File: config.mk
export PLATFORM = ihp-sg13g2
export DESIGN_NAME = logistic_iter_ctrl
export DESIGN_NICKNAME = d
export VERILOG_FILES = /design/src/rtl/logistic_iter_ctrl.sv
export SDC_FILE = /design/constraint.sdc
export NUM_CORES = 1
export LEC_CHECK = 0
export BUFFER_PORTS_ARGS = -buffer_cell sg13g2_buf_2
export CAP_MARGIN = 20
export CORE_ASPECT_RATIO = 0.5
export CORE_MARGIN = 20
export CORE_UTILIZATION = 44
export CTS_CLUSTER_SIZE = 4
export DETAILED_ROUTE_END_ITERATION = 12
export GPL_TIMING_DRIVEN = 0
export SLEW_MARGIN = 20
export SYNTH_ARGS = -nofsm -noshare
export SYNTH_HDL_FRONTEND = slang
export SYNTH_SLANG_ARGS = --single-unit
File: constraint.sdc
create_clock -name clk -period 4.2 [get_ports clk]
set_clock_uncertainty 0.05 [all_clocks]
set_input_delay 0.42 -clock clk [delete_from_list [all_inputs] [get_ports clk]]
set_output_delay 0.42 -clock clk [all_outputs]
set_load 0.005 [all_outputs]
File: src/rtl/logistic_iter_ctrl.sv
// Logistic-map sweep scheduler: x' = r*x*(1-x) per oscillator slot on one shared external
// multiplier, one sweep per epoch, r stepped after each completed sweep.
module logistic_iter_ctrl #(
   parameter int unsigned N_OSC    = 8,
   parameter int unsigned ITER_LEN = 15361,
   parameter int unsigned FRAC     = 16,
   parameter int unsigned R_INC    = 2,
   parameter int unsigned R_INIT   = 3 << FRAC,
   parameter int unsigned R_MAX    = (4 << FRAC) - 1,
   localparam int unsigned IDXW    = (N_OSC > 1) ? $clog2(N_OSC) : 1
) (
   input  logic                clk,
   input  logic                rst_n,
   input  logic                en,
   output logic                mul_req,
   output logic [FRAC+1:0]     mul_a,
   output logic [FRAC+1:0]     mul_b,
   input  logic                mul_ack,
   input  logic                mul_done,
   input  logic [2*FRAC+3:0]   mul_p,
   output logic                x_valid,
   output logic [IDXW-1:0]     x_idx,
   output logic [FRAC-1:0]     x_val,
   output logic [FRAC+1:0]     r_val,
   output logic                busy,
   output logic                overrun
);
   localparam int unsigned AW  = FRAC + 2;
   localparam int unsigned RW  = FRAC + 3;
   localparam int unsigned PW  = 2 * FRAC + 4;
   localparam int unsigned CW  = (ITER_LEN > 1) ? $clog2(ITER_LEN) : 1;
   localparam logic [AW-1:0] ONE = AW'(1 << FRAC);

   typedef enum logic [2:0] {
      S_IDLE, S_REQ1, S_WAIT1, S_REQ2, S_WAIT2, S_WRITE
   } state_t;

   state_t              state, state_d;
   logic [CW-1:0]       cnt;
   logic                tick;
   logic [IDXW-1:0]     slot, slot_d;
   logic [AW-1:0]       r, r_d, t, t_d;
   logic [FRAC-1:0]     x [N_OSC];
   logic                last_c, wr_x_c;
   logic [FRAC-1:0]     y_c, x_cur_c;
   logic                mul_req_d, x_valid_d, overrun_d;
   logic [AW-1:0]       mul_a_d, mul_b_d;
   logic [IDXW-1:0]     x_idx_d;
   logic [FRAC-1:0]     x_val_d;
   logic                unused_c;

   assign unused_c = ^{mul_p[FRAC-1:0], mul_p[PW-1:FRAC+AW]};
   assign r_val    = r;

   // Epoch counter; tick is a registered one-cycle pulse on wrap
   always_ff @(posedge clk or negedge rst_n) begin
      if (!rst_n) begin
         cnt  <= '0;
         tick <= 1'b0;
      end else begin
         tick <= 1'b0;
         if (en) begin
            if (cnt == CW'(ITER_LEN - 1)) begin
               cnt  <= '0;
               tick <= 1'b1;
            end else begin
               cnt <= cnt + CW'(1);
            end
         end
      end
   end

   always_ff @(posedge clk or negedge rst_n) begin
      if (!rst_n) state <= S_IDLE;
      else        state <= state_d;
   end

   always_comb begin
      state_d = state;
      case (state)
         S_IDLE:  if (tick)     state_d = S_REQ1;
         S_REQ1:  if (mul_ack)  state_d = S_WAIT1;
         S_WAIT1: if (mul_done) state_d = S_REQ2;
         S_REQ2:  if (mul_ack)  state_d = S_WAIT2;
         S_WAIT2: if (mul_done) state_d = S_WRITE;
         S_WRITE: state_d = last_c ? S_IDLE : S_REQ1;
         default: state_d = S_IDLE;
      endcase
   end

   // Next values of the datapath and of every registered output
   always_comb begin
      slot_d    = slot;
      r_d       = r;
      t_d       = t;
      wr_x_c    = 1'b0;
      mul_a_d   = mul_a;
      mul_b_d   = mul_b;
      x_valid_d = 1'b0;
      x_idx_d   = x_idx;
      x_val_d   = x_val;
      overrun_d = overrun | (tick && (state != S_IDLE));
      last_c    = (slot == IDXW'(N_OSC - 1));
      y_c       = mul_p[FRAC +: FRAC];
      if (y_c == '0) y_c = FRAC'(1);
      case (state)
         S_IDLE:  if (tick) slot_d = '0;
         S_WAIT1: if (mul_done) t_d = AW'(mul_p >> FRAC);
         S_WAIT2: begin
            if (mul_done) begin
               wr_x_c    = 1'b1;
               x_valid_d = 1'b1;
               x_idx_d   = slot;
               x_val_d   = y_c;
            end
         end
         S_WRITE: begin
            if (!last_c)                                  slot_d = slot + IDXW'(1);
            else if (RW'(r) + RW'(R_INC) > RW'(R_MAX))    r_d    = AW'(R_INIT);
            else                                          r_d    = r + AW'(R_INC);
         end
         default: ;
      endcase
      x_cur_c   = x[slot_d];
      mul_req_d = (state_d == S_REQ1) || (state_d == S_REQ2);
      if (state_d == S_REQ1) begin
         mul_a_d = AW'(x_cur_c);
         mul_b_d = ONE - AW'(x_cur_c);
      end else if (state_d == S_REQ2) begin
         mul_a_d = r;
         mul_b_d = t_d;
      end
   end

   always_ff @(posedge clk or negedge rst_n) begin
      if (!rst_n) begin
         slot    <= '0;
         r       <= AW'(R_INIT);
         t       <= '0;
         for (int i = 0; i < N_OSC; i++) x[i] <= FRAC'((i + 1) << (FRAC - 4));
         mul_req <= 1'b0;
         mul_a   <= '0;
         mul_b   <= '0;
         x_valid <= 1'b0;
         x_idx   <= '0;
         x_val   <= '0;
         busy    <= 1'b0;
         overrun <= 1'b0;
      end else begin
         slot    <= slot_d;
         r       <= r_d;
         t       <= t_d;
         if (wr_x_c) x[slot] <= y_c;
         mul_req <= mul_req_d;
         mul_a   <= mul_a_d;
         mul_b   <= mul_b_d;
         x_valid <= x_valid_d;
         x_idx   <= x_idx_d;
         x_val   <= x_val_d;
         busy    <= (state_d != S_IDLE);
         overrun <= overrun_d;
      end
   end
endmodule

==> metrics.txt, run 1 <==
Worst R2R Start state[2]$_DFF_PN0_; violated checks fanout limit; Crit-path slowest cell nor4_2; first-pass GRT wire length 84.6 mm; maximum ir drop on the vdd rail roughly 4.0 mV; final-report max-slew violation count 0; H-tree levels 4; # placed instances roughly 1400; number of rows created at floorplan 41; largest area contributor in the netlist dfrbpq_1; most numerous cell on the critical path buf_1; RSZ-0062 raised after global routing no; combined buffer and inverter count along the critical path 8; category of the most critical setup path reg -> reg; overall routing resource usage 10.7%; number of top-level pins 118; power share of the clock group 53.7%; arrival time of data at the critical path endpoint 3.49 ns; achievable frequency 298 MHz; overall die area 70800 um^2; post-detailed-routing wire length 57.8 mm; FF+latch count, synth 243; run status complete, but fails checks; clk buf depth 3; reg2reg path depth 17; number of cells on the critical path 17; pins over their fanout limit 1; routability congestion estimate 0.539; worst rel slew slack 79.9%; starting density of the core 45.0%; Root Buffer Master buf_16; Final nets 1491; number of well-tap cells placed 0; largest net degree at the start of global routing 17; startpoint of the most critical setup path state[2]$_DFF_PN0_; share of total power consumed by net switching 15.6%; crit path launch type register; combinational group share of total power roughly 1.5%; antenna violations before repair 0; number of nets produced by synthesis around 1200; Distinct cells, synth 40; slew at the pin closest to its max-slew limit 0.503 ns; chip width 357 um; total DRC errors in the routed layout 0; required time at the endpoint of the critical path ~4.3 ns; average via count per standard cell about 7; design internal power slightly below 6 mW; timing endpoint of the critical path mul_b[15]$_DFFE_PN0P_; Min Clock Period, post-route roughly 3.4 ns; portion of synthesized cell area occupied by the leading cell type 53.9%; worst-case setup slack after placement 1.01 ns; number of routed nets with antenna violations 0; net switching power figure 1.10 mW; Detail Route Metal4 WL 2.97 mm; via count of the first global-routing pass 10600; synth top area cells dfrbpq_1, mux2_1, o21ai_1; end-of-flow core utilization a little under three fifths; synthesized netlist cell count 1142; number of DRC markers after the initial detailed-route iteration 790; hold crit path type reg -> reg; delay of the slowest cell on the worst path 0.31 ns; post-DR wirelength/cell about 40 um; period utilisation layout 79.8%; Metal2 Wirelength 26.9 mm; share of cells above drive strength 1 15.9%; CP Cell Sequence buf_8 -> buf_1 -> nand2b_2 -> o21ai_1 -> buf_4 -> buf_1 -> buf_8 -> buf_1 -> buf_4 -> buf_1 -> and3_1 -> a221oi_1 -> nor4_2 -> nand4_1 -> nor4_1 -> xnor2_1 -> mux2_1; router iterations before antenna repair 5; number of resized instances in the post-cts repair step 0; CTS Hold Bufs 0; reg2reg end mul_b[15]$_DFFE_PN0P_; final number of setup-violating endpoints 0; core footprint 49000 um^2; Setup crit end kind register; setup tns final 0 ns; Mean Syn Cell Area 19.3 um^2; Worst-Skew Late Latency 0.31 ns; clock sinks between 200 and 250; total power 7.07 mW; clock buffer count from CTS between 70 and 80; sequential group share of total power 44.8%; Max-Cap Viols 0; Critical Path Fanout Max 8; area overhead of the layout relative to synthesis 24.9%; die height 198 um; number of inserted diodes 0; global route total overflow 0; Post-CTS Setup Repair Bufs 0; number of warnings reported in the yosys synthesis log 1; CTS tree built; dominant delay contributor by cell family on the critical path buffers and inverters; Final Instance Count excl. Fillers 1452; min setup slack post-route 0.848 ns; half-perimeter wire length after placement 44.0 mm; mapped cell area between 20000 and 25000 um^2; slack of the worst reg-to-reg path between 0.8 and 0.9 ns; predominant post-synthesis flop cell dfrbpq_1; length of routed Metal3 wiring 27.7 mm; number of endpoints with negative hold slack in the final report 0; clock input transition at the sequential cells of the worst setup and hold paths 0.02 ns; PwrDens 256 nW/um^2; Port Buffers 95; count of fill cells added during filler insertion 2505; post-synthesis sequential area ratio 53.9%; number of vias after detailed routing 10300; P_leak 1570 nW
## placed cells by master (no fill, tap or decap), drive strengths merged, types with 24 or more instances in the layout
cell	count
buf	423
dfrbpq	243
mux2	147
o21ai	91
nand2	76
a21oi	67
nand3	57
nor2	37
inv	29
and3	28
xnor2	26
a221oi	24
## per-layer routing
metal	global-route usage (%)	vias up	share of wire, %
Metal5	0.0529	-	0.32
Metal4	0.476	19	5.1
Metal3	18.3	464	48
Metal2	24.4	4950	47
Metal1	-	4887	-
## state kept, by name (all words and copies together) (netlist names), 3 cells and up
signal  cells
t          18
r_val      17
state       3
x_idx       3
x_val      16
x         128
slot        3
mul_b      18
mul_a      18
cnt        14
## worst reg2reg max path: cells and delay by family (launching register included)
family / cells / stage delay [ns]
buffers and inverters: 8 / 1.36
and+or+nand+nor: 5 / 1.18
DFF: 1 / 0.20
AOI/OAI and AO/OA: 2 / 0.20
xor gates and xnor gates: 1 / 0.14
muxes: 1 / 0.12
## how the worst min path moves through the flow
stage                            startpoint           endpoint  slack (ns)  cells past startpoint
after floorplan           x[32]$_DFFE_PN0P_  x[32]$_DFFE_PN0P_        0.21                      2
after global placement    x[48]$_DFFE_PN0P_  x[48]$_DFFE_PN0P_        0.22                      2
after detailed placement  x[46]$_DFFE_PN1P_  x[46]$_DFFE_PN1P_        0.23                      2
after CTS                         mul_p[33]    t[17]$_DFF_PN0_        0.23                      2
after global routing              mul_p[33]    t[17]$_DFF_PN0_        0.22                      2
final                     x[15]$_DFFE_PN1P_  x[15]$_DFFE_PN1P_        0.23                      2
## logic make-up (layout without fill, tap and decap cells)
group                     Yosys count  after routing  synth area share [%]
buffers and inverters             142            452                  5.66
muxes                             149            149                  12.4
other                               1              1                0.0329
AOI/OAI and AO/OA                 222            222                  10.3
xor gates and xnor gates           38             38                  2.50
DFF                               243            243                  53.9
and+or+nand+nor                   347            347                  15.2
## power by group through the flow
stage | sequential [mW] | clock [mW] | combinational, mW
floorplan | 3.18 | 0 | 0.0358
global placement | 3.21 | 0 | 0.0878
detailed placement | 3.19 | 0 | 0.107
CTS | 3.17 | 3.80 | 0.107
global route | 3.17 | 3.91 | 0.119
finish | 3.17 | 3.80 | 0.107
## area by class of cell
| class | instances | area (um^2) | share of cell area, % |
|---|---|---|---|
| multi-input cells | 756 | 8920 | 32.3 |
| clock inverters | 1 | 5.44 | 0.0197 |
| tie cells | 1 | 7.26 | 0.0263 |
| flip-flops and latches | 243 | 11900 | 43.1 |
| plain buffers | 114 | 1090 | 3.95 |
| inverters | 28 | 160 | 0.579 |
| clock buffers | 81 | 3670 | 13.3 |
| repair buffers | 228 | 1830 | 6.62 |
## metrics by stage
step / hold WS [ns] / instance area, um^2
final: 0.233 / 27600
after detailed placement: 0.229 / 23900
after global placement: 0.220 / 22900
after CTS: 0.225 / 27600
after global routing: 0.220 / 27600
after floorplan: 0.212 / 22100
## Yosys cell counts, types with 15 or more instances
cell type,n
and3_1,28
nand3_1,57
inv_1,26
nor2b_1,20
nand2b_1,16
xnor2_1,26
nor2_1,36
dfrbpq_1,243
a22oi_1,17
buf_4,16
nor4_1,17
a221oi_1,24
buf_2,18
a21oi_1,66
a21o_1,23
mux2_1,147
buf_1,73
nand2_1,76
nand4_1,16
nor3_1,15
o21ai_1,91
nand3b_1,23
No activity file was read; power rests on OpenSTA's default activity.
==> inputs of run 2 (changes only) <==
--- a/config.mk
+++ b/config.mk
@@ -13,6 +13,7 @@
 export CTS_CLUSTER_SIZE = 4
 export DETAILED_ROUTE_END_ITERATION = 12
 export GPL_TIMING_DRIVEN = 0
+export PLACE_DENSITY = 0.66
 export SLEW_MARGIN = 20
 export SYNTH_ARGS = -nofsm -noshare
 export SYNTH_HDL_FRONTEND = slang
==> constraint.sdc (replaced) <==
create_clock -name clk -period 3.01 [get_ports clk]
set_clock_uncertainty 0.05 [all_clocks]
set_input_delay 0.301 -clock clk [delete_from_list [all_inputs] [get_ports clk]]
set_output_delay 0.301 -clock clk [all_outputs]
set_load 0.005 [all_outputs]
==> run 2 against run 1 <==
Net effect:
- critical path depth stayed put
- setup slack worse by 0.73 ns
- largest power group unchanged
- cell count is 0.69% higher
- fmax is 16% higher
- final area is 0.49% higher
- first-iteration DRC count is 26% lower
- via count is 0.29% lower
- sequential share of layout area is 0.21 points lower
- clock power is 39% higher
- largest cell class unchanged
- the flow still finishes with violations (fanout limit)
- non-clock buffer count is 10 higher
- critical path type unchanged
- register-to-register slack worse by 0.73 ns
- routed wire length is 1.3% lower
==> metrics.txt, run 2 (synthesis gave the netlist of run 1 again) <==
run status complete, but fails checks; violated checks fanout limit; chip width roughly 360 um; core footprint 49000 um^2; half-perimeter wire length after placement 43.9 mm; overall routing resource usage 10.4%; Critical Path Fanout Max 8; total DRC errors in the routed layout 0; number of routed nets with antenna violations 0; Detail Route Metal4 WL approximately 3.0 mm; worst rel slew slack 84.1%; Max-Cap Viols 0; global route total overflow 0; number of inserted diodes 0; power share of the clock group between 50% and 60%; clock buffer count from CTS 78; total power 9.85 mW; overall die area 70800 um^2; H-tree levels 4; placed standard-cell area between 20000 and 25000 um^2; CTS Hold Bufs 0; final-report max-slew violation count 0; period utilisation layout between 90 and 100%; CTS tree built; combinational group share of total power 1.5%; maximum ir drop on the vdd rail 4.64 mV; die height approximately 200 um; clock input transition at the sequential cells of the worst setup and hold paths roughly 0.02 ns; required time at the endpoint of the critical path 3.15 ns; average via count per standard cell 7.04; clock sinks 243; post-detailed-routing wire length 57.1 mm; Root Buffer Master buf_16; leading cell type in the layout, fill and taps excluded dfrbpq_1; slew at the pin closest to its max-slew limit roughly 0.40 ns; largest net degree at the start of global routing 17; number of top-level pins approximately 120; design internal power 8.33 mW; post-DR wirelength/cell 39.0 um; post-route cell area 27700 um^2; highest routed layer Metal5; final number of setup-violating endpoints 0; number of vias after detailed routing 10300; Final nets between 1500 and 2000; share of cells above drive strength 1 16.6%; antenna violations before repair 0; number of flip-flops under the largest register name 128; crit path launch type register; sequential group share of total power 44.9%; area overhead of the layout relative to synthesis 25.6%; starting density of the core 45.0%; achievable frequency 346 MHz; setup tns final 0 ns; Min Clock Period, post-route 2.89 ns; number of well-tap cells placed 0; routability congestion estimate around 0.53; share of total power consumed by net switching 15.4%; register with the most flip-flops x; via count of the first global-routing pass 10400; number of rows created at floorplan 41; number of DRC markers after the initial detailed-route iteration around 600; hold crit path type in -> reg; router iterations before antenna repair 5; first-pass GRT wire length 83.3 mm; Port Buffers 95; commonest cells after routing, fill and taps aside dfrbpq_1, buf_1, mux2_1, buf_2, o21ai_1; end-of-flow core utilization 56.6%; count of fill cells added during filler insertion roughly 2500; pins over their fanout limit 1; Setup crit end kind register; length of routed Metal3 wiring 27.2 mm; category of the most critical setup path reg -> reg; Metal2 Wirelength roughly 27 mm; PwrDens 355 nW/um^2; clk buf depth 3; number of endpoints with negative hold slack in the final report 0; arrival time of data at the critical path endpoint 3.03 ns; net switching power figure 1.52 mW; Worst-Skew Late Latency slightly above 0.3 ns; P_leak between 1500 and 2000 nW
run 2: cell types whose count changed in the layout (fill, tap and decap cells not counted), sizes merged:
cell,before,now
buf,423,433
run 2: layout make-up:
class                      instances  area (um^2)  share of cell area (%)
sequential                       243        11900                    42.9
clock inverter                     1         5.44                  0.0196
clock buffer                      81         3670                    13.3
timing repair buffer             238         1930                    6.96
inverter                          28          160                   0.576
tie                                1         7.26                  0.0262
buffer                           114         1090                    3.93
multi-input combinational        756         8950                    32.3
run 2: worst max-delay path, stage by stage (launching register included):
cell and delay, ns:
dfrbpq_1 0.18, buf_8 0.08, buf_1 0.14, nand2b_1 0.12, buf_4 0.09, buf_1 0.17, nor3_2 0.25, buf_1 0.21
and4_1 0.25, and3_1 0.15, buf_2 0.09, and4_1 0.21, buf_4 0.13, and2_2 0.11, and2_1 0.11, buf_8 0.08
and4_1 0.18, mux2_1 0.17
run 2: worst paths after layout:
| kind | startpoint | slack [ns] | depth (start not counted) | end |
|---|---|---|---|---|
| worst max-delay path | state[1]$_DFF_PN0_ | 0.12 | 17 | r_val[16]$_DFFE_PN1P_ |
| worst min-delay path | mul_p[32] | 0.16 | 2 | t[16]$_DFF_PN0_ |
| worst max register to register | state[1]$_DFF_PN0_ | 0.12 | 17 | r_val[16]$_DFFE_PN1P_ |
| worst min register to register | overrun$_DFF_PN0_ | 0.23 | 1 | overrun$_DFF_PN0_ |
| max in group asynchronous | rst_n | 1.71 | 5 | cnt[11]$_DFFE_PN0P_ |
| min in group asynchronous | rst_n | 0.40 | 2 | x_val[6]$_DFFE_PN0P_ |
run 2: what timing repair did:
action	4_1_cts	5_1_grt
pin swaps	1	3
setup buffers	2	7
endpoints found under the setup margin	4	19
gates resized for setup	3	7
run 2: stage by stage:
stage          hold WS (ns)  setup slack, ns  instances
3_3_place_gp          0.221           -0.571       1237
5_1_grt               0.110         -0.00226       1462
3_5_place_dp          0.226           -0.175       1371
6_report              0.157            0.120       1462
4_1_cts               0.121           0.0146       1455
2_1_floorplan         0.212            0.964       1142
run 2: routing by layer:
layer | GRT usage [%] | vias to the layer above
Metal1 | - | 4904
Metal2 | 24.2 | 4916
Metal3 | 17.9 | 454
Metal4 | 0.366 | 16
Metal5 | 0 | -
run 2: power groups by stage:
stage	registers [mW]	clock network, mW	logic [mW]
after CTS	4.42	5.28	0.149
after global routing	4.42	5.44	0.165
after floorplan	4.44	0	0.0499
after detailed placement	4.45	0	0.148
final	4.42	5.28	0.150
after global placement	4.48	0	0.122
==> inputs of run 3 (changes only) <==
--- a/config.mk
+++ b/config.mk
@@ -13,7 +13,7 @@
 export CTS_CLUSTER_SIZE = 4
 export DETAILED_ROUTE_END_ITERATION = 12
 export GPL_TIMING_DRIVEN = 0
-export PLACE_DENSITY = 0.66
+export PLACE_DENSITY_LB_ADDON = 0.05
 export SLEW_MARGIN = 20
 export SYNTH_ARGS = -nofsm -noshare
 export SYNTH_HDL_FRONTEND = slang
==> run 3 against run 2 <==
Net effect:
- the flow still finishes with violations (fanout limit)
- count of clock-buffer cells in the layout is the same
- die area is the same
- worst hold slack lost 0.00097 ns
- core utilization grew 0.11 points
- global-route usage grew 0.29 points
- via count shrank 1.8%
- fmax grew 0.48%
- cell count is essentially flat
- largest power group unchanged
==> metrics.txt, run 3 (synthesis gave the netlist of run 1 again) <==
number of endpoints with negative hold slack in the final report 0; CTS tree built; largest net degree at the start of global routing 17; via count of the first global-routing pass between 10000 and 15000; antenna violations before repair 0; number of flip-flops under the largest register name 128; pins over their fanout limit 1; required time at the endpoint of the critical path 3.15 ns; total DRC errors in the routed layout 0; number of routed nets with antenna violations 0; delay of the slowest cell on the worst path 0.24 ns; category of the most critical setup path reg -> reg; worst rel slew slack roughly 83%; achievable frequency 348 MHz; register with the most flip-flops x; number of vias after detailed routing 10100; final-report max-slew violation count 0; design internal power between 8 and 9 mW; H-tree levels 4; Critical Path Fanout Max 8; post-route cell area 27800 um^2; Root Buffer Master buf_16; number of top-level pins 118; leading cell type in the layout, fill and taps excluded dfrbpq_1; overall routing resource usage 10.7%; Final nets between 1500 and 2000; chip width 357 um; most used routing layer Metal2; Port Buffers 95; clock sinks about 240; die height 198 um; Min Clock Period, post-route 2.88 ns; number of inserted diodes 0; GRT Metal4 Usage 0.183%; router iterations before antenna repair 4; net switching power figure 1.55 mW; total power approximately 9.9 mW; Max-Cap Viols 0; half-perimeter wire length after placement 44.7 mm; violated checks fanout limit; placed standard-cell area 23900 um^2; core footprint 49000 um^2; PwrDens 356 nW/um^2; slew at the pin closest to its max-slew limit 0.433 ns; maximum ir drop on the vdd rail ~7.9 mV; post-DR wirelength/cell 40.0 um; Crit-path slowest cell or4_1; Metal3 capacity usage during global routing between 10% and 20%; combinational group share of total power 1.5%; Metal2 layer usage reported by global route 24.3%; RSZ-0062 raised after global routing no; clk buf depth 3; starting density of the core 45.0%; setup tns final 0 ns; Worst-Skew Late Latency between 0.3 and 0.4 ns; period utilisation layout 95.6%; power share of the clock group 53.8%; Final Instance Count excl. Fillers 1463; routability congestion estimate 0.502; clock buffer count from CTS slightly below 80; P_leak 1550 nW; # placed instances 1370; area overhead of the layout relative to synthesis 25.8%; number of DRC markers after the initial detailed-route iteration 551; overall die area between 70000 and 80000 um^2; CP Cell Sequence buf_8 -> buf_1 -> or2_1 -> buf_4 -> o21ai_1 -> buf_4 -> buf_2 -> buf_2 -> buf_2 -> buf_2 -> buf_1 -> a21oi_1 -> a221oi_1 -> or4_1 -> nand4_1 -> nor4_2 -> xnor2_1 -> mux2_1; global route total overflow 0; crit path launch type register; hold crit path type in -> reg; combined buffer and inverter count along the critical path 9; dominant delay contributor by cell family on the critical path buffers and inverters; number of rows created at floorplan 41; run status complete, but fails checks; share of total power consumed by net switching 15.7%; commonest cells after routing, fill and taps aside dfrbpq_1, buf_1, mux2_1, buf_2, o21ai_1; arrival time of data at the critical path endpoint 3.01 ns; average via count per standard cell 6.91; share of cells above drive strength 1 about 17%; first-pass GRT wire length 84.4 mm; Setup crit end kind register; final number of setup-violating endpoints 0; clock input transition at the sequential cells of the worst setup and hold paths 0.02 ns; most numerous cell on the critical path buf_2; post-detailed-routing wire length roughly 59 mm; number of well-tap cells placed 0; sequential group share of total power 44.7%
## run 3: cell types whose count changed in the layout (fill, tap and decap cells not counted)
cell,previous run,this run
buf_1,207,202
buf_2,121,124
buf_4,16,17
buf_8,8,10
## run 3: stage by stage
stage          util, %  hold WS, ns  setup slack (ns)
6_report          56.7        0.156             0.134
5_1_grt           56.7        0.119          0.000847
4_1_cts           56.4        0.116            0.0156
3_5_place_dp      48.8        0.228            -0.264
3_3_place_gp      46.8        0.224            -0.647
2_1_floorplan        -        0.212             0.964
## run 3: timing repair
action | in CTS | in global routing
setup endpoints to repair | 10 | 10
pin swaps | 2 | 6
setup buffers | 3 | 8
hold buffers | 0 | 0
gates resized for setup | 3 | 10
## run 3: layout make-up
cell class | instances | area, um^2
Clock buffer | 81 | 3670
Tie cell | 1 | 7.26
Clock inverter | 1 | 5.44
Buffer | 114 | 1090
Multi-Input combinational cell | 756 | 8950
Inverter | 28 | 160
Fill cell | 2535 | 21200
Timing Repair Buffer | 239 | 1980
Sequential cell | 243 | 11900
## run 3: final timing paths
check                                        start               endpoint  slack [ns]  cells after the start
worst max-delay path            state[1]$_DFF_PN0_  mul_b[15]$_DFFE_PN0P_        0.13                     18
worst min-delay path                            en     cnt[0]$_DFFE_PN0P_        0.16                      3
worst max register to register  state[1]$_DFF_PN0_  mul_b[15]$_DFFE_PN0P_        0.13                     18
worst min register to register   overrun$_DFF_PN0_      overrun$_DFF_PN0_        0.23                      1
max in group asynchronous                    rst_n      mul_req$_DFF_PN0_        1.57                      6
min in group asynchronous                    rst_n       x[9]$_DFFE_PN0P_        0.56                      3
## run 3: worst register-to-register path: cells and delay by family (launching register included)
| kind | cells | stage delay [ns] |
|---|---|---|
| xor+xnor | 1 | 0.14 |
| simple gates | 4 | 0.66 |
| mux | 1 | 0.13 |
| buf+inv | 9 | 1.19 |
| compound gates | 3 | 0.41 |
| flops | 1 | 0.17 |
## run 3: metal layers
metal   up-vias  part of all wire (%)  wire [um]
Metal3      308                    49      28800
Metal2     4891                    47      27700
Metal4        0                   3.4       2010
Metal1     4905                     -          -
Metal5        -                     0          0
## run 3: power groups by stage
stage               clock, mW  combinational, mW  sequential (mW)
detailed placement          0              0.149             4.45
global placement            0              0.123             4.48
global route             5.47              0.164             4.42
CTS                      5.32              0.150             4.42
finish                   5.32              0.148             4.42
floorplan                   0             0.0499             4.44
